The PDK used here is IHP SG13G2 with a modified .lib file: the timing, capacitance and power values were changed, while the .lef, .gds and wire RC files are unchanged. All results below are for the modified .lib, and differ from what the original PDK gives.

==> src/rtl/mem_access_unit.sv <==
// mem_access_unit: MEM-stage load/store engine. Runs one SPARC memory op as
// one or two beats on a 32-bit req/gnt/rvalid bus, steers store lanes
// big-endian, returns load data right-justified and zero-extended to WB.
//
// Handshake: a beat's request (mem_req with addr/we/be/wdata) is held
// constant until the cycle mem_gnt is high; the response is the first
// mem_rvalid seen in a later cycle (an rvalid in the grant cycle is ignored).
// Upstream, MEM_stall=1 means EX must hold its inputs stable.
module mem_access_unit #(
  parameter int TIMEOUT_CYCLES = 255
) (
  input  logic        clk,
  input  logic        reset,
  input  logic        MEM_valid_in,
  input  logic [1:0]  MEM_op_in,
  input  logic [5:0]  MEM_op3_in,
  input  logic [31:0] MEM_addr_in,
  input  logic [63:0] MEM_store_data_in,
  output logic [63:0] MEM_load_data_out,
  output logic        MEM_done,
  output logic        MEM_stall,
  output logic        MEM_align_trap,
  output logic        MEM_bus_err,
  output logic        mem_req,
  output logic        mem_we,
  output logic [31:0] mem_addr,
  output logic [3:0]  mem_be,
  output logic [31:0] mem_wdata,
  input  logic        mem_gnt,
  input  logic        mem_rvalid,
  input  logic [31:0] mem_rdata,
  output logic [1:0]  dbg_state
);

  typedef enum logic [1:0] {IDLE = 2'd0, REQ = 2'd1, WAIT = 2'd2, DONE = 2'd3} state_t;

  localparam logic [1:0] SZ_WORD = 2'b00;
  localparam logic [1:0] SZ_BYTE = 2'b01;
  localparam logic [1:0] SZ_HALF = 2'b10;
  localparam logic [1:0] SZ_DBL  = 2'b11;

  localparam int TW = $clog2(TIMEOUT_CYCLES + 1);
  // Last WAIT count before giving up: DONE then lands TIMEOUT_CYCLES
  // cycles after the grant cycle.
  localparam logic [TW-1:0] TMO_LAST = TW'(TIMEOUT_CYCLES - 2);

  state_t        state_q, state_d;
  logic [2:0]    op3_q, op3_d;
  logic [31:0]   addr_q, addr_d;
  logic [63:0]   data_q, data_d;
  logic          beat_q, beat_d;
  logic [TW-1:0] tmo_q, tmo_d;
  logic [31:0]   hi_q, hi_d;
  logic          trap_q, trap_d;
  logic          err_q, err_d;
  logic [63:0]   load_data_q, load_data_d;

  logic          accept;
  logic          misaligned;
  logic [1:0]    cur_size;
  logic          cur_store;
  logic [1:0]    off;
  logic [3:0]    be_c;
  logic [31:0]   wdata_c;
  logic [31:0]   extract_c;
  logic          op3_hi_unused;

  // Signed/unsigned variants differ only in WB, so the upper op3 bits are not needed here.
  assign op3_hi_unused = ^MEM_op3_in[5:3];

  assign accept    = MEM_valid_in && (MEM_op_in == 2'b11);
  assign cur_size  = op3_q[1:0];
  assign cur_store = op3_q[2];
  assign off       = addr_q[1:0];

  // Alignment check on the incoming op, by access size.
  always_comb begin
    misaligned = 1'b0;
    case (MEM_op3_in[1:0])
      SZ_HALF: misaligned = MEM_addr_in[0];
      SZ_WORD: misaligned = |MEM_addr_in[1:0];
      SZ_DBL:  misaligned = |MEM_addr_in[2:0];
      default: misaligned = 1'b0;
    endcase
  end

  // Byte enables, store lane steering and load extraction for the current beat.
  always_comb begin
    be_c      = 4'b1111;
    wdata_c   = data_q[31:0];
    extract_c = mem_rdata;
    case (cur_size)
      SZ_BYTE: begin
        be_c    = 4'b1000 >> off;
        wdata_c = {4{data_q[7:0]}};
        case (off)
          2'd0:    extract_c = {24'd0, mem_rdata[31:24]};
          2'd1:    extract_c = {24'd0, mem_rdata[23:16]};
          2'd2:    extract_c = {24'd0, mem_rdata[15:8]};
          default: extract_c = {24'd0, mem_rdata[7:0]};
        endcase
      end
      SZ_HALF: begin
        be_c      = off[1] ? 4'b0011 : 4'b1100;
        wdata_c   = {2{data_q[15:0]}};
        extract_c = off[1] ? {16'd0, mem_rdata[15:0]} : {16'd0, mem_rdata[31:16]};
      end
      SZ_DBL: begin
        wdata_c = beat_q ? data_q[31:0] : data_q[63:32];
      end
      default: ;
    endcase
  end

  // Next-state and datapath updates for the IDLE/REQ/WAIT/DONE sequence.
  always_comb begin
    state_d     = state_q;
    op3_d       = op3_q;
    addr_d      = addr_q;
    data_d      = data_q;
    beat_d      = beat_q;
    tmo_d       = tmo_q;
    hi_d        = hi_q;
    trap_d      = trap_q;
    err_d       = err_q;
    load_data_d = load_data_q;
    case (state_q)
      IDLE: begin
        if (accept) begin
          op3_d  = MEM_op3_in[2:0];
          addr_d = MEM_addr_in;
          data_d = MEM_store_data_in;
          beat_d = 1'b0;
          tmo_d  = '0;
          hi_d   = '0;
          err_d  = 1'b0;
          if (misaligned) begin
            trap_d      = 1'b1;
            load_data_d = '0;
            state_d     = DONE;
          end else begin
            trap_d  = 1'b0;
            state_d = REQ;
          end
        end
      end
      REQ: begin
        if (mem_gnt) begin
          tmo_d   = '0;
          state_d = WAIT;
        end
      end
      WAIT: begin
        if (mem_rvalid) begin
          if ((cur_size == SZ_DBL) && !beat_q) begin
            beat_d  = 1'b1;
            addr_d  = addr_q + 32'd4;
            hi_d    = mem_rdata;
            state_d = REQ;
          end else begin
            if (cur_store)              load_data_d = '0;
            else if (cur_size == SZ_DBL) load_data_d = {hi_q, mem_rdata};
            else                         load_data_d = {32'd0, extract_c};
            state_d = DONE;
          end
        end else if (tmo_q == TMO_LAST) begin
          err_d       = 1'b1;
          load_data_d = '0;
          state_d     = DONE;
        end else begin
          tmo_d = tmo_q + 1'b1;
        end
      end
      default: state_d = IDLE;
    endcase
  end

  // State and datapath registers with synchronous reset.
  always_ff @(posedge clk) begin
    if (reset) begin
      state_q     <= IDLE;
      op3_q       <= '0;
      addr_q      <= '0;
      data_q      <= '0;
      beat_q      <= 1'b0;
      tmo_q       <= '0;
      hi_q        <= '0;
      trap_q      <= 1'b0;
      err_q       <= 1'b0;
      load_data_q <= '0;
    end else begin
      state_q     <= state_d;
      op3_q       <= op3_d;
      addr_q      <= addr_d;
      data_q      <= data_d;
      beat_q      <= beat_d;
      tmo_q       <= tmo_d;
      hi_q        <= hi_d;
      trap_q      <= trap_d;
      err_q       <= err_d;
      load_data_q <= load_data_d;
    end
  end

  // Bus outputs are zero outside REQ so nothing stale leaks onto the bus.
  always_comb begin
    mem_req   = (state_q == REQ);
    mem_we    = mem_req && cur_store;
    mem_addr  = mem_req ? {addr_q[31:2], 2'b00} : 32'd0;
    mem_be    = mem_req ? be_c : 4'd0;
    mem_wdata = mem_req ? wdata_c : 32'd0;
  end

  // Pipeline-facing status.
  always_comb begin
    MEM_done          = (state_q == DONE);
    MEM_align_trap    = MEM_done && trap_q;
    MEM_bus_err       = MEM_done && err_q;
    MEM_stall         = (state_q == REQ) || (state_q == WAIT) || ((state_q == IDLE) && accept);
    MEM_load_data_out = load_data_q;
    dbg_state         = state_q;
  end

endmodule

==> config.mk <==
export PLATFORM = ihp-sg13g2
export DESIGN_NAME = mem_access_unit
export DESIGN_NICKNAME = d
export VERILOG_FILES = /design/src/rtl/mem_access_unit.sv
export SDC_FILE = /design/constraint.sdc
export NUM_CORES = 1
export LEC_CHECK = 0
export ABC_AREA = 1
export BUFFER_PORTS_ARGS = -buffer_cell sg13g2_buf_2
export CAP_MARGIN = 15
export CORE_MARGIN = 24
export CORE_UTILIZATION = 46
export DETAILED_ROUTE_END_ITERATION = 8
export LIB_FILES = /design/modified/sg13g2_stdcell_typ_1p20V_25C.lib
export PLACE_DENSITY = 0.78
export SLEW_MARGIN = 15
export SYNTH_ARGS = -nofsm -noshare
export SYNTH_HDL_FRONTEND = slang
export SYNTH_SLANG_ARGS = --single-unit
==> constraint.sdc <==
create_clock -name clk -period 2.8 [get_ports clk]
set_input_delay 0.42 -clock clk [delete_from_list [all_inputs] [get_ports clk]]
set_output_delay 0.42 -clock clk [all_outputs]
set_load 0.1 [all_outputs]
==> ihp-sg13g2_excerpts/config.mk <==
# Some lines of ihp-sg13g2/config.mk
# The design's config.mk overrides what is set with ?=.
export DONT_USE_CELLS += \
sg13g2_lgcp_1 \
sg13g2_sighold \
sg13g2_slgcp_1 \
sg13g2_dfrbp_2
export MIN_ROUTING_LAYER    ?= Metal2
export MAX_ROUTING_LAYER    ?= Metal5
==> ihp-sg13g2_excerpts/tech.lef <==
# Some lines of ihp-sg13g2/lef/sg13g2_tech.lef
LAYER Metal1
  TYPE ROUTING ;
  DIRECTION HORIZONTAL ;
  PITCH 0.42 ;
  WIDTH 0.16 ;
END Metal1
LAYER Metal2
  TYPE ROUTING ;
  DIRECTION VERTICAL ;
  PITCH 0.48 ;
  WIDTH 0.20 ;
END Metal2
LAYER Metal3
  TYPE ROUTING ;
  DIRECTION HORIZONTAL ;
  PITCH 0.42 ;
  WIDTH 0.20 ;
END Metal3
LAYER Metal4
  TYPE ROUTING ;
  DIRECTION VERTICAL ;
  PITCH 0.48 ;
  WIDTH 0.20 ;
END Metal4
LAYER Metal5
  TYPE ROUTING ;
  DIRECTION HORIZONTAL ;
  PITCH 0.42 ;
  WIDTH 0.20 ;
END Metal5
# Some lines of ihp-sg13g2/lef/sg13g2_stdcell.lef
SITE CoreSite
  CLASS CORE ;
  SIZE 0.48 BY 3.78 ;
END CoreSite
==> ihp-sg13g2_excerpts/setRC.tcl <==
# Some lines of ihp-sg13g2/setRC.tcl
# kohm/um and pF/um, for estimates until the routed wires are extracted.
set_layer_rc -layer Metal2 -resistance 2.53519E-03 -capacitance 1.69121E-04
set_layer_rc -layer Metal3 -resistance 1.54329E-03 -capacitance 1.82832E-04
set_layer_rc -layer Metal4 -resistance 6.31424E-04 -capacitance 1.66454E-04
set_layer_rc -layer Metal5 -resistance 6.84051E-04 -capacitance 8.57431E-05
set_wire_rc -signal -resistance 2.07259E-03 -capacitance 1.73072E-04
set_wire_rc -clock -resistance 2.48603E-03 -capacitance 1.44812E-04
==> ihp-sg13g2_excerpts/modified/cells.lib <==
/* Modified .lib (not the original IHP SG13G2 values) */
/* Excerpt of the modified library that the flow read. It holds, for a selection of cell families,
   the type with the most total area after synthesis (run 1). Some cells of the worst setup path
   after layout (run 1) are included. Delay tables are given for some arcs of that path, cut to the
   rows and columns near its slews and loads. Of an arc's conditions, only those that set its delay
   on the path are kept. Further tables are examples, with their first few index points only.
   Everything else is left out. */
/* /design/modified/sg13g2_stdcell_typ_1p20V_25C.lib (modified) */
library (sg13g2_stdcell_typ_1p20V_25C) {
  delay_model : table_lookup;
  capacitive_load_unit (1,pf);
  leakage_power_unit : "1pW";
  time_unit : "1ns";
  voltage_unit : "1V";
  nom_voltage : 1.2;
  power_lut_template (POWER_7x7ds1) {
    variable_1 : input_transition_time;
    variable_2 : total_output_net_capacitance;
  }
  lu_table_template (TIMING_DELAY_7x7ds1) {
    variable_1 : input_net_transition;
    variable_2 : total_output_net_capacitance;
  }
  power_lut_template (passive_POWER_7x1ds1) {
    variable_1 : input_transition_time;
  }
  cell (sg13g2_a21oi_1) {
    area : 9.072;
    cell_leakage_power : 240.402;
    pin (Y) {
      direction : "output";
      function : "!((A1*A2)+B1)";
      timing () {
        related_pin : "B1";
        timing_sense : negative_unate;
        timing_type : combinational;
        when : "(A1 * !A2)";
        cell_rise (TIMING_DELAY_7x7ds1) {
          index_1 ("0.0186, 0.0966");
          index_2 ("0.001, 0.0234, 0.039");
          values ( \
            "0.0314188, 0.126296, 0.190607", \
            "0.0507467, 0.151314, 0.215801" \
          );
        }
      }
      internal_power () {
        related_pin : "B1";
        rise_power (POWER_7x7ds1) {
          index_1 ("0.0186, 0.0966");
          index_2 ("0.001, 0.0234, 0.039");
          values ( \
            "0.00121263, 0.00145457, 0.00143226", \
            "0.00118049, 0.00132001, 0.00134598" \
          );
        }
      }
    }
    pin (A1) {
      direction : "input";
      capacitance : 0.0039181;
    }
    pin (A2) {
      direction : "input";
      capacitance : 0.00396434;
    }
    pin (B1) {
      direction : "input";
      capacitance : 0.00374178;
    }
  }
  cell (sg13g2_and3_1) {
    area : 12.7008;
    cell_leakage_power : 300.657;
    pin (X) {
      direction : "output";
      function : "(A*B*C)";
      timing () {
        related_pin : "A";
        timing_sense : positive_unate;
        timing_type : combinational;
        cell_rise (TIMING_DELAY_7x7ds1) {
          index_1 ("0.0186, 0.0966");
          index_2 ("0.001, 0.0234");
          values ( \
            "0.0638293, 0.117511", \
            "0.086407, 0.140451" \
          );
        }
      }
    }
    pin (A) {
      direction : "input";
      capacitance : 0.00263715;
    }
    pin (B) {
      direction : "input";
      capacitance : 0.00261499;
    }
    pin (C) {
      direction : "input";
      capacitance : 0.00262338;
    }
  }
  cell (sg13g2_buf_1) {
    area : 7.2576;
    cell_leakage_power : 137.896;
    pin (X) {
      direction : "output";
      function : "A";
    }
    pin (A) {
      direction : "input";
      capacitance : 0.00239919;
    }
  }
  cell (sg13g2_buf_2) {
    area : 9.072;
    pin (X) {
      direction : "output";
      function : "A";
      timing () {
        related_pin : "A";
        timing_sense : positive_unate;
        timing_type : combinational;
        cell_rise (TIMING_DELAY_7x7ds1) {
          index_1 ("0.0186, 0.0966");
          index_2 ("0.078, 0.1296, 0.216");
          values ( \
            "0.173366, 0.246756, 0.369561", \
            "0.212609, 0.285948, 0.408516" \
          );
        }
      }
    }
    pin (A) {
      direction : "input";
      capacitance : 0.00277642;
    }
  }
  cell (sg13g2_dfrbpq_1) {
    area : 48.9888;
    cell_leakage_power : 668.776;
    pin (Q) {
      direction : "output";
      function : "IQ";
      timing () {
        related_pin : "CLK";
        timing_sense : non_unate;
        timing_type : rising_edge;
        cell_fall (TIMING_DELAY_7x7ds1) {
          index_1 ("0.0186, 0.0966");
          index_2 ("0.001, 0.0234, 0.039");
          values ( \
            "0.165085, 0.223756, 0.260792", \
            "0.205327, 0.264133, 0.301315" \
          );
        }
      }
    }
    pin (CLK) {
      direction : "input";
      capacitance : 0.0026312;
      internal_power () {
        rise_power (passive_POWER_7x1ds1) {
          index_1 ("0.0186, 0.0966");
          values ( \
            "0.010384, 0.0100209" \
          );
        }
      }
    }
    pin (D) {
      direction : "input";
      capacitance : 0.00134864;
    }
    pin (RESET_B) {
      direction : "input";
      capacitance : 0.00483233;
    }
    ff (IQ,IQN) {
      clear : "RESET_B'";
      clocked_on : "CLK";
      next_state : "D";
    }
  }
  cell (sg13g2_inv_1) {
    area : 5.4432;
    cell_leakage_power : 127.266;
    pin (Y) {
      direction : "output";
      function : "!(A)";
      timing () {
        related_pin : "A";
        timing_sense : negative_unate;
        timing_type : combinational;
        cell_rise (TIMING_DELAY_7x7ds1) {
          index_1 ("0.0186, 0.0966");
          index_2 ("0.001, 0.0234, 0.039");
          values ( \
            "0.0234438, 0.0967825, 0.146076", \
            "0.0454101, 0.145212, 0.19647" \
          );
        }
      }
    }
    pin (A) {
      direction : "input";
      capacitance : 0.00324022;
    }
  }
  cell (sg13g2_nand2_1) {
    area : 7.2576;
    cell_leakage_power : 111.306;
    pin (Y) {
      direction : "output";
      function : "!(A*B)";
    }
    pin (A) {
      direction : "input";
      capacitance : 0.00305909;
    }
    pin (B) {
      direction : "input";
      capacitance : 0.00315681;
    }
  }
  cell (sg13g2_nand2b_1) {
    area : 9.072;
    pin (Y) {
      direction : "output";
      function : "!(!A_N*B)";
      timing () {
        related_pin : "A_N";
        timing_sense : positive_unate;
        timing_type : combinational;
        cell_fall (TIMING_DELAY_7x7ds1) {
          index_1 ("0.0186, 0.0966");
          index_2 ("0.001, 0.0234, 0.039");
          values ( \
            "0.0689153, 0.174555, 0.245042", \
            "0.104344, 0.210636, 0.281292" \
          );
        }
      }
    }
    pin (A_N) {
      direction : "input";
      capacitance : 0.00237671;
    }
    pin (B) {
      direction : "input";
      capacitance : 0.00320689;
    }
  }
  cell (sg13g2_nor2_1) {
    area : 7.2576;
    cell_leakage_power : 115.264;
    pin (Y) {
      direction : "output";
      function : "!(A+B)";
      timing () {
        related_pin : "B";
        timing_sense : negative_unate;
        timing_type : combinational;
        cell_rise (TIMING_DELAY_7x7ds1) {
          index_1 ("0.0966, 0.174, 0.3294");
          index_2 ("0.001, 0.0234");
          values ( \
            "0.0647333, 0.225539", \
            "0.0784484, 0.262458", \
            "0.0971656, 0.327301" \
          );
        }
      }
      internal_power () {
        related_pin : "B";
        rise_power (POWER_7x7ds1) {
          index_1 ("0.0186, 0.0966");
          index_2 ("0.001, 0.0234");
          values ( \
            "0.00203968, 0.00242118", \
            "0.00196351, 0.00218989" \
          );
        }
      }
    }
    pin (A) {
      direction : "input";
      capacitance : 0.00395288;
    }
    pin (B) {
      direction : "input";
      capacitance : 0.00379478;
    }
  }
  cell (sg13g2_o21ai_1) {
    area : 9.072;
    cell_leakage_power : 236.817;
    pin (Y) {
      direction : "output";
      function : "!((A1+A2)*B1)";
      timing () {
        related_pin : "A2";
        timing_sense : negative_unate;
        timing_type : combinational;
        cell_fall (TIMING_DELAY_7x7ds1) {
          index_1 ("0.0966, 0.174, 0.3294");
          index_2 ("0.001, 0.0234");
          values ( \
            "0.0538064, 0.145117", \
            "0.0647333, 0.169981", \
            "0.0776595, 0.21002" \
          );
        }
      }
    }
    pin (A1) {
      direction : "input";
      capacitance : 0.00380985;
    }
    pin (A2) {
      direction : "input";
      capacitance : 0.00377488;
    }
    pin (B1) {
      direction : "input";
      capacitance : 0.00362688;
    }
  }
  cell (sg13g2_or2_1) {
    area : 9.072;
    cell_leakage_power : 152.81;
    pin (X) {
      direction : "output";
      function : "(A+B)";
      timing () {
        related_pin : "A";
        timing_sense : positive_unate;
        timing_type : combinational;
        cell_rise (TIMING_DELAY_7x7ds1) {
          index_1 ("0.0186, 0.0966, 0.174");
          index_2 ("0.001, 0.0234");
          values ( \
            "0.0484754, 0.105213", \
            "0.0804361, 0.137624", \
            "0.101047, 0.158983" \
          );
        }
      }
    }
    pin (A) {
      direction : "input";
      capacitance : 0.00306125;
    }
    pin (B) {
      direction : "input";
      capacitance : 0.00284843;
    }
  }
  cell (sg13g2_tiehi) {
    area : 7.2576;
    cell_leakage_power : 92.3251;
    pin (L_HI) {
      direction : "output";
      function : "1";
    }
  }
  cell (sg13g2_xnor2_1) {
    area : 14.5152;
    cell_leakage_power : 307.732;
    pin (Y) {
      direction : "output";
      function : "!(A^B)";
      timing () {
        related_pin : "A";
        timing_sense : non_unate;
        timing_type : combinational;
        cell_rise (TIMING_DELAY_7x7ds1) {
          index_1 ("0.0186, 0.0966, 0.174");
          index_2 ("0.001, 0.0234, 0.039");
          values ( \
            "0.0429729, 0.147268, 0.218314", \
            "0.0647309, 0.172681, 0.244014", \
            "0.0782473, 0.19463, 0.26658" \
          );
        }
      }
    }
    pin (A) {
      direction : "input";
      capacitance : 0.00539692;
    }
    pin (B) {
      direction : "input";
      capacitance : 0.00488478;
    }
  }
}
The following results are with the modified .lib, not the original.
## After elaboration in Yosys (flattened, before gate mapping)

Index checks and enable logic that the tools add are counted.
W data, S select, Z words.

| word-level totals | value |
|---|---|
| bits in registers | 208 |
| output and inout bits | 140 |

| operators by class | value |
|---|---|
| add/subtract/negate cells | 2 |
| eq/ne operators | 22 |
| shift-type cells | 1 |
| mux-type cells | 47 |
| reductions and logical operators | 22 |

Operator list:

| operator | number |
|---|---|
| $mux W64 | 7 |
| $mux W32 | 9 |
| $pmux W32 S2 | 3 |
| $pmux W64 S2 | 1 |
| $pmux W32 S3 | 1 |
| $pmux W8 S3 | 2 |
| $add A32 B3 Y32 const B | 1 |
| $mux W8 | 4 |
| $eq A2 B2 Y1 const B | 8 |
| $mux W16 | 1 |
| $ne A2 B2 Y1 const B | 7 |
| $mux W2 | 6 |
| $reduce_and A5 Y1 | 2 |
| $add A8 B1 Y8 const B | 1 |
| $eq A8 B8 Y1 const B | 1 |
| $mux W4 | 2 |
| $pmux W4 S2 | 1 |
| $reduce_and A4 Y1 | 2 |
| $eq A2 B1 Y1 const B | 3 |
| $logic_and A1 B1 Y1 | 6 |
| $logic_not A2 Y1 | 3 |
| $mux W1 | 6 |
| $ne A3 B3 Y1 const B | 2 |
| $pmux W2 S3 | 1 |
| other kinds (12) | 14 |

## Depth between registers and ports, before layout

Gate-level depths: netlist (run 1).

| logic depth | value |
|---|---|
| depth in word-level cells | 8 |
| gate-level depth with buffers | 20 |
| gate-level depth less buffers | 16 |

## Worst setup path before layout (run 1)

Ideal clock, no wire load.

| path | value |
|---|---|
| path type | register to register |
| from | register state_q[0] (netlist: dbg_state[0]) |
| to | register load_data_q[42] (netlist: MEM_load_data_out[42]) |
| arrival time | 3693 ps |
| path slack | -1028 ps |
| cell stages (with the launch flop) | 17 |
| cells stage by stage | dfrbpq_1 -> inv_1 -> nor2_1 -> nor2_1 -> nand2_1 -> nor2_2 -> inv_8 -> nor2_2 -> nor2_2 -> nand3_1 -> buf_4 -> nor2_2 -> inv_4 -> nor3_2 -> buf_8 -> a22oi_1 -> nor2_2 |

| on the way | value |
|---|---|
| cells in the longest elaborated chain, start to end | 3 |
| elaborated cells on any way between the ends | 9 |

RTL lines:

| item | line | RTL |
|---|---|---|
| from (decl) | 47 | `state_t state_q, state_d;` |
| from (signal assigned) | 192 | `state_q <= state_d;` |
| $eq A2 B2 Y1 or $logic_not A2 Y1 (tied branches) | 127 | `case (state_q)` |
| $ne A3 B3 Y1 (no source line), or another cell as far along | - |  |
| $reduce_and A5 Y1 (no source line) | - |  |
| to (signal assigned) | 201 | `load_data_q <= load_data_d;` |
| to (decl) | 56 | `logic [63:0] load_data_q, load_data_d;` |

Several ways; a longest one is shown, not always the timed one.
A chain may end at the register's enable or synchronous reset.

## Worst setup path in the final report (run 1)

| path | value |
|---|---|
| from | register beat_q |
| to | output port mem_wdata[5] |

| on the way | value |
|---|---|
| cells in the longest elaborated chain, start to end | 3 |

RTL lines:

| item | line | RTL |
|---|---|---|
| from (decl) | 51 | `logic beat_q, beat_d;` |
| from (signal assigned) | 196 | `beat_q <= beat_d;` |
| $mux W32 | 109 | `wdata_c = beat_q ? data_q[31:0] : data_q[63:32];` |
| $pmux W32 S3 | 92 | `case (cur_size)` |
| $mux W32 | 211 | `mem_wdata = mem_req ? wdata_c : 32'd0;` |
| to (decl) | 28 | `output logic [31:0] mem_wdata,` |

No other way between the ends.

## Use of the excerpt's cells after synthesis (run 1)

Cells by type:

| cell type | number | total area (um2) |
|---|---|---|
| dfrbpq_1 | 208 | 10189.7 |
| a21oi_1 | 190 | 1723.7 |
| nor2_1 | 157 | 1139.4 |
| o21ai_1 | 112 | 1016.1 |
| inv_1 | 148 | 805.6 |
| buf_1 | 88 | 638.7 |
| nand2_1 | 73 | 529.8 |
| and3_1 | 13 | 165.1 |
| xnor2_1 | 11 | 159.7 |
| nand2b_1 | 5 | 45.4 |
| or2_1 | 2 | 18.1 |
| buf_2 | 1 | 9.1 |
| tiehi | 1 | 7.3 |
| other types (19) | 240 | 2637.3 |
| all cells | 1249 | 19084.9 |

## Worst setup path after layout (run 1), arc by arc

Extracted parasitics: loads include the wires, and delays are computed at the effective capacitance, not at the whole load.

| start of the path | value |
|---|---|
| path type | register to output |
| clock arrival at the launching flip-flop | 0.3140 ns |

Arcs:

| cell type | pins | edge in and out | input wire delay (ns) | slew at the input (ns) | load capacitance (pF) | arc delay (ns) |
|---|---|---|---|---|---|---|
| dfrbpq_1 | CLK -> Q | rise -> fall | 0.0000 | 0.0257 | 0.0109 | 0.1947 |
| nand2b_1 | A_N -> Y | fall -> fall | 0.0001 | 0.0449 | 0.0245 | 0.1915 |
| nor2_1 | B -> Y | fall -> rise | 0.0006 | 0.1652 | 0.0092 | 0.1428 |
| buf_1 | A -> X | rise -> rise | 0.0001 | 0.1237 | 0.0517 | 0.2392 |
| buf_1 | A -> X | rise -> rise | 0.0014 | 0.2195 | 0.0377 | 0.2243 |
| buf_1 | A -> X | rise -> rise | 0.0004 | 0.1629 | 0.0334 | 0.1994 |
| buf_1 | A -> X | rise -> rise | 0.0004 | 0.1451 | 0.0448 | 0.2267 |
| o21ai_1 | A2 -> Y | rise -> fall | 0.0002 | 0.1912 | 0.0084 | 0.1020 |
| a21oi_1 | B1 -> Y | fall -> rise | 0.0001 | 0.0728 | 0.0048 | 0.0616 |
| buf_2 | A -> X | rise -> rise | 0.0000 | 0.0538 | 0.1036 | 0.2264 |

| at the end point | value |
|---|---|
| arrival time | 2.1275 ns |
| data required time | 2.3800 ns |
| path slack | 0.2525 ns |

The following results are with the modified .lib, not the original.
==> flow_summary_export.csv, run 1 <==
group,metric,value,unit
run_status,status,"completed",
power,pwr-share-comb,22.0,%
sta,hold_viol,0,
floorplan,num_rows,53,
sta,setup_tns,0,ns
sta,drv_fanout,0,
logic_synthesis,ys_ff_latch,208,
setup_path,critPathCaptureType,"output pin",
detailed_routing,drc,0,
global_route,grt_use_total,10.0,%
floorplan,core_area,40800,um2
cells_and_area,final_common_cell,"buf_2",
clock_network,post-cts-setup-buffers,0,
floorplan,io_pins,281,
clock_network,postCtsHoldBufs,0,
logic_synthesis,ys_types,32,
sta,worst_pin_slew,0.606,ns
sta,fin_crit,2.55,ns
detailed_routing,wire_per_inst,27.5,um
power,power_density,304,nW/um2
sta,setup_viol,0,
sta,rsz0062_at_grt,"no",
global_route,antenna_found_initial,0,
clock_network,root_buffer,"buf_8",
cells_and_area,drive_gt1_share,20.3,%
clock_network,cts_tree,"done",
floorplan,start_util,46.8,%
cells_and_area,multi_input_area,7260,um2
min_path,hold_class,"flop to flop",
clock_network,numCtsBuffers,31,
placed_design,dp_hpwl,41.0,mm
setup_path,path_max_fanout,8,
cells_and_area,area_delta_synth_final,29.4,%
cells_and_area,final_cell_mix,"buf_2 (283), tiehi (208), dfrbpq_1 (206)",
floorplan,die_area,63400,um2
setup_path,worst_setup_path_start_kind,"flop",
clock_network,clk_pin_slew_worst_paths,0.03,ns
floorplan,nWellTaps,0,
clock_network,clockBufferDepth,3,
clock_network,htree_levels,2,
floorplan,die_w,252,um
global_route,overflow,0,
logic_synthesis,yosysTopAreaCell,"dfrbpq_1",
logic_synthesis,yosysSeqAreaShare,53.4,%
power,finalPower,7510,uW
detailed_routing,dr.pass1.iters,4,
logic_synthesis,synth_top_area_share,53.4,%
logic_synthesis,netlist_instances,1249,
power,ir_drop,7.81,mV
setup_path,cp.arrival,2.13,ns
placed_design,place.gp.congestion,0.567,
global_route,grt_pass1_vias,10225,
logic_synthesis,synthesis.area,19100,um2
sta,min_period_over_period,91.0,%
power,p_seq_share,56.3,%
clock_network,clk_latency,0.31,ns
logic_synthesis,yosysWarnings,1,
cells_and_area,n_fill_cell,2190,
detailed_routing,wirelength,49.5,mm
global_route,grt_pass1_wl,72.4,mm
placed_design,dp.cells,1765,
floorplan,die-height,252,um
power,swShare,31.4,%
logic_synthesis,synth_area_leaders,"dfrbpq_1 (53%), a21oi_1 (9.0%), a22oi_1 (6.7%)",
sta,clock_skew,0.00911,ns
flow_run,drv_cap,0,
logic_synthesis,postSynthAreaPerCell,15.3,um2
detailed_routing,ant_nets,0,
power,leakage,1.76,uW
detailed_routing,via_count,10150,
logic_synthesis,ys.flop_type,"dfrbpq_1",
detailed_routing,drt_iter0_markers,555,
detailed_routing,avgViaCountPerCell,5.64,
clock_network,cts_num_sinks,208,
cells_and_area,fin_nets,1940,
setup_path,cp.required,2.38,ns
power,power_frac_clock,21.8,%
sta,report.final.slew_viol_count,0,
setup_path,worstSetupPathType,"flop to output pin",
clock_network,cts_resized,0,
cells_and_area,diodes,0,
cells_and_area,seqCellArea,10200,um2
sta,fmax,0.393,GHz
cells_and_area,instances_no_fill,1799,
sta,timing.slew.headroom,75.8,%
placed_design,portBuffers,275,
power,p_int,5150,uW
power,switching_power,2360,uW
global_route,grt_max_degree,9,
[kinds of logic after synthesis]
kind of cell	synth area share, %
buffers and inverters	8.57
AOI/OAI and AO/OA	22.3
other	0.0761
and+or+nand+nor	14.8
DFF	53.4
xor gates and xnor gates	0.837
[power by group through the flow]
| stage | registers, uW | clock network (uW) | logic, uW |
|---|---|---|---|
| finish | 4230 | 1630 | 1650 |
| global route | 4240 | 1750 | 1800 |
| CTS | 4230 | 1660 | 1640 |
| detailed placement | 4260 | 0 | 1640 |
| global placement | 4250 | 0 | 1610 |
| floorplan | 4430 | 0 | 1010 |
[state kept, by name, indices dropped and copies added, names as in the netlist]
name               count
tmo_q                  8
err_q                  1
data_q                64
MEM_load_data_out     64
op3_q                  3
dbg_state              2
trap_q                 1
addr_q                32
beat_q                 1
hi_q                  32
[path summary, 6_finish.rpt]
path,slack (ns),depth (start not counted),endpoint,from
setup / recovery,0.25,9,mem_wdata[5],beat_q$_SDFFE_PP0P_
hold / removal,0.30,2,data_q[26]$_SDFFE_PP0P_,data_q[26]$_SDFFE_PP0P_
setup reg to reg,0.31,14,MEM_load_data_out[28]$_SDFFE_PP0P_,tmo_q[3]$_SDFFE_PP0P_
hold reg to reg,0.30,2,data_q[26]$_SDFFE_PP0P_,data_q[26]$_SDFFE_PP0P_
[per-layer routing]
metal   wire (um)  part of all wire (%)  vias to the layer above  global-route usage [%]
Metal1          -                     -                     5267                       -
Metal2      25800                    52                     4624                    24.6
Metal3      22000                    45                      259                    16.0
Metal4       1640                   3.3                        0                   0.312
Metal5          0                     0                        -                       0
[layout make-up]
class | count | area share, %
timing repair buffer | 403 | 14.0
clock buffer | 33 | 5.62
tie | 210 | 6.17
inverter | 155 | 3.58
multi-input combinational | 790 | 29.4
sequential | 208 | 41.3
[cells in the mapped netlist (3+ instances only)]
cell / instances
a22oi_1: 117
inv_1: 148
a221oi_1: 15
inv_4: 3
inv_2: 3
buf_8: 4
nor2b_1: 15
nor2_1: 157
and3_1: 13
o21ai_1: 112
a21oi_1: 190
xnor2_1: 11
nand2b_1: 5
dfrbpq_1: 208
nor2_2: 32
nor3_1: 21
a21o_1: 3
nand2_1: 73
and2_1: 18
buf_1: 88
[critical path, stage by stage, from the launching register on]
cell	delay (ns)
dfrbpq_1	0.19
nand2b_1	0.19
nor2_1	0.14
buf_1	0.24
buf_1	0.22
buf_1	0.20
buf_1	0.23
o21ai_1	0.10
a21oi_1	0.06
buf_2	0.23
[per-stage QoR]
stage                     utilization (%)  hold WS, ns  cell area, um2  setup WS [ns]
after floorplan                         -        0.277           20600         0.0169
after global placement               57.1        0.287           23300          0.225
after detailed placement             57.1        0.291           23300          0.138
after CTS                            60.5        0.271           24700          0.130
after global routing                 60.6        0.280           24700         0.0575
final                                60.6        0.297           24700          0.252
No activity file was read; power rests on OpenSTA's default activity.
==> run 2, diff against run 1 <==
BUFFER_PORTS_ARGS = unset   (was -buffer_cell sg13g2_buf_2)
CORE_MARGIN = unset   (was 24)
DONT_BUFFER_PORTS = 1   (was unset)
PLACE_DENSITY = 0.7   (was 0.78)
The following results are with the modified .lib, not the original.
==> flow_summary_export.csv, run 2 (synthesis gave the netlist of run 1 again) <==
group,metric,value,unit
sta,setup_viol,0,
setup_path,critPathCaptureType,"flop",
clock_network,clk_latency,0.32,ns
power,finalPower,7440,uW
clock_network,post-cts-setup-buffers,0,
sta,timing.slew.headroom,76.7,%
floorplan,die_w,239,um
detailed_routing,dr.pass1.iters,4,
sta,worst_pin_slew,0.585,ns
cells_and_area,diodes,0,
sta,fmax,0.387,GHz
clock_network,cts_resized,0,
power,p_int,5120,uW
sta,report.final.slew_viol_count,0,
sta,setup_tns,0,ns
power,ir_drop,4.55,mV
clock_network,cts_tree,"done",
placed_design,dp_hpwl,37.6,mm
power,p_seq_share,59.5,%
global_route,overflow,0,
cells_and_area,drive_gt1_share,9.09,%
global_route,grt_pass1_vias,9299,
sta,hold_viol,0,
global_route,grt_use_total,10.6,%
sta,hold_ws,0.171,ns
clock_network,root_buffer,"buf_8",
setup_path,worstSetupPathType,"flop to flop",
setup_path,path_max_fanout,8,
power,pwr-share-comb,18.2,%
floorplan,nWellTaps,0,
floorplan,io_pins,281,
clock_network,numCtsBuffers,31,
power,leakage,1.90,uW
sta,clock_skew,0.0112,ns
sta,fin_crit,2.58,ns
clock_network,postCtsHoldBufs,0,
cells_and_area,final_common_cell,"tiehi",
power,power_frac_clock,22.3,%
floorplan,core_area,40700,um2
clock_network,htree_levels,2,
cells_and_area,instances_no_fill,1574,
sta,rsz0062_at_grt,"no",
global_route,antenna_found_initial,0,
min_path,hold_class,"input pin to flop",
detailed_routing,wirelength,46.6,mm
floorplan,start_util,46.9,%
flow_run,drv_cap,0,
run_status,status,"completed",
cells_and_area,area_delta_synth_final,19.8,%
setup_path,reg2reg_depth,17,
sta,min_period_over_period,92.2,%
clock_network,clockBufferDepth,3,
setup_path,worst_setup_path_start_kind,"flop",
detailed_routing,wire_per_inst,29.6,um
detailed_routing,ant_nets,0,
placed_design,place.gp.congestion,0.576,
clock_network,clk_pin_slew_worst_paths,0.03,ns
detailed_routing,dr_wl_metal3,20.7,mm
clock_network,cts_num_sinks,208,
detailed_routing,wl_metal4,1.61,mm
detailed_routing,drc,0,
floorplan,die_area,57000,um2
min_path,hold_depth,1,
power,swShare,31.2,%
global_route,grt_pass1_wl,69.4,mm
placed_design,dp.cells,1540,
power,power_density,325,nW/um2
sta,drv_fanout,0,
floorplan,num_rows,53,
placed_design,portBuffers,0,
setup_path,cp.arrival,2.76,ns
cells_and_area,fin_nets,1715,
detailed_routing,drt_iter0_markers,647,
setup_path,cp.required,2.98,ns
detailed_routing,avgViaCountPerCell,5.97,
floorplan,die-height,239,um
power,switching_power,2320,uW
global_route,grt_max_degree,124,
cells_and_area,final_cell_mix,"tiehi (208), dfrbpq_1 (206), a21oi_1 (190)",
detailed_routing,via_count,9393,
detailed_routing,wl_metal2,24.3,mm
-- run 2: final timing paths --
check | start | endpoint | slack, ns
max | tmo_q[3]$_SDFFE_PP0P_ | MEM_load_data_out[41]$_SDFFE_PP0P_ | 0.22
min | reset | addr_q[22]$_SDFFE_PP0P_ | 0.17
max reg2reg | tmo_q[3]$_SDFFE_PP0P_ | MEM_load_data_out[41]$_SDFFE_PP0P_ | 0.22
min reg2reg | data_q[22]$_SDFFE_PP0P_ | data_q[22]$_SDFFE_PP0P_ | 0.30
-- run 2: metal layers --
metal,track usage (%),part of all wire (%),vias to the layer above
Metal3,16.6,44,256
Metal1,-,-,4821
Metal2,26.6,52,4316
Metal4,0.122,3.4,0
Metal5,0,0,-
-- run 2: area by class of cell --
cell class | instances | area (um2)
sequential | 208 | 10200
clock buffer | 33 | 1390
fill | 2272 | 17800
inverter | 155 | 884
tie | 210 | 1520
timing repair buffer | 178 | 1610
multi-input combinational | 790 | 7260
-- run 2: through the flow --
step / setup slack, ns / utilization [%] / area, um2
after floorplan: 0.0169 / - / 20600
after global placement: 0.202 / 52.7 / 21500
after detailed placement: 0.0977 / 52.7 / 21500
after CTS: 0.0591 / 56.2 / 22800
after global routing: 0.0632 / 56.2 / 22900
final: 0.217 / 56.2 / 22900
-- run 2: critical path: stages (launching register included) --
cell and delay, ns:
dfrbpq_1 0.26, inv_4 0.06, nor4_2 0.20, nand4_1 0.24
nor2_1 0.15, nor2_2 0.13, inv_8 0.06, nor2_2 0.07
nor2_2 0.09, nand3_1 0.12, buf_4 0.12, nor2_2 0.18
inv_4 0.09, nor3_2 0.23, buf_8 0.16, buf_2 0.14
a22oi_1 0.08, nor2_2 0.07
-- run 2: power by group through the flow --
stage | clock [uW] | combinational, uW | sequential, uW
after floorplan | 0 | 1010 | 4430
after global placement | 0 | 1310 | 4450
after detailed placement | 0 | 1340 | 4460
after CTS | 1690 | 1340 | 4430
after global routing | 1800 | 1500 | 4440
final | 1660 | 1350 | 4420
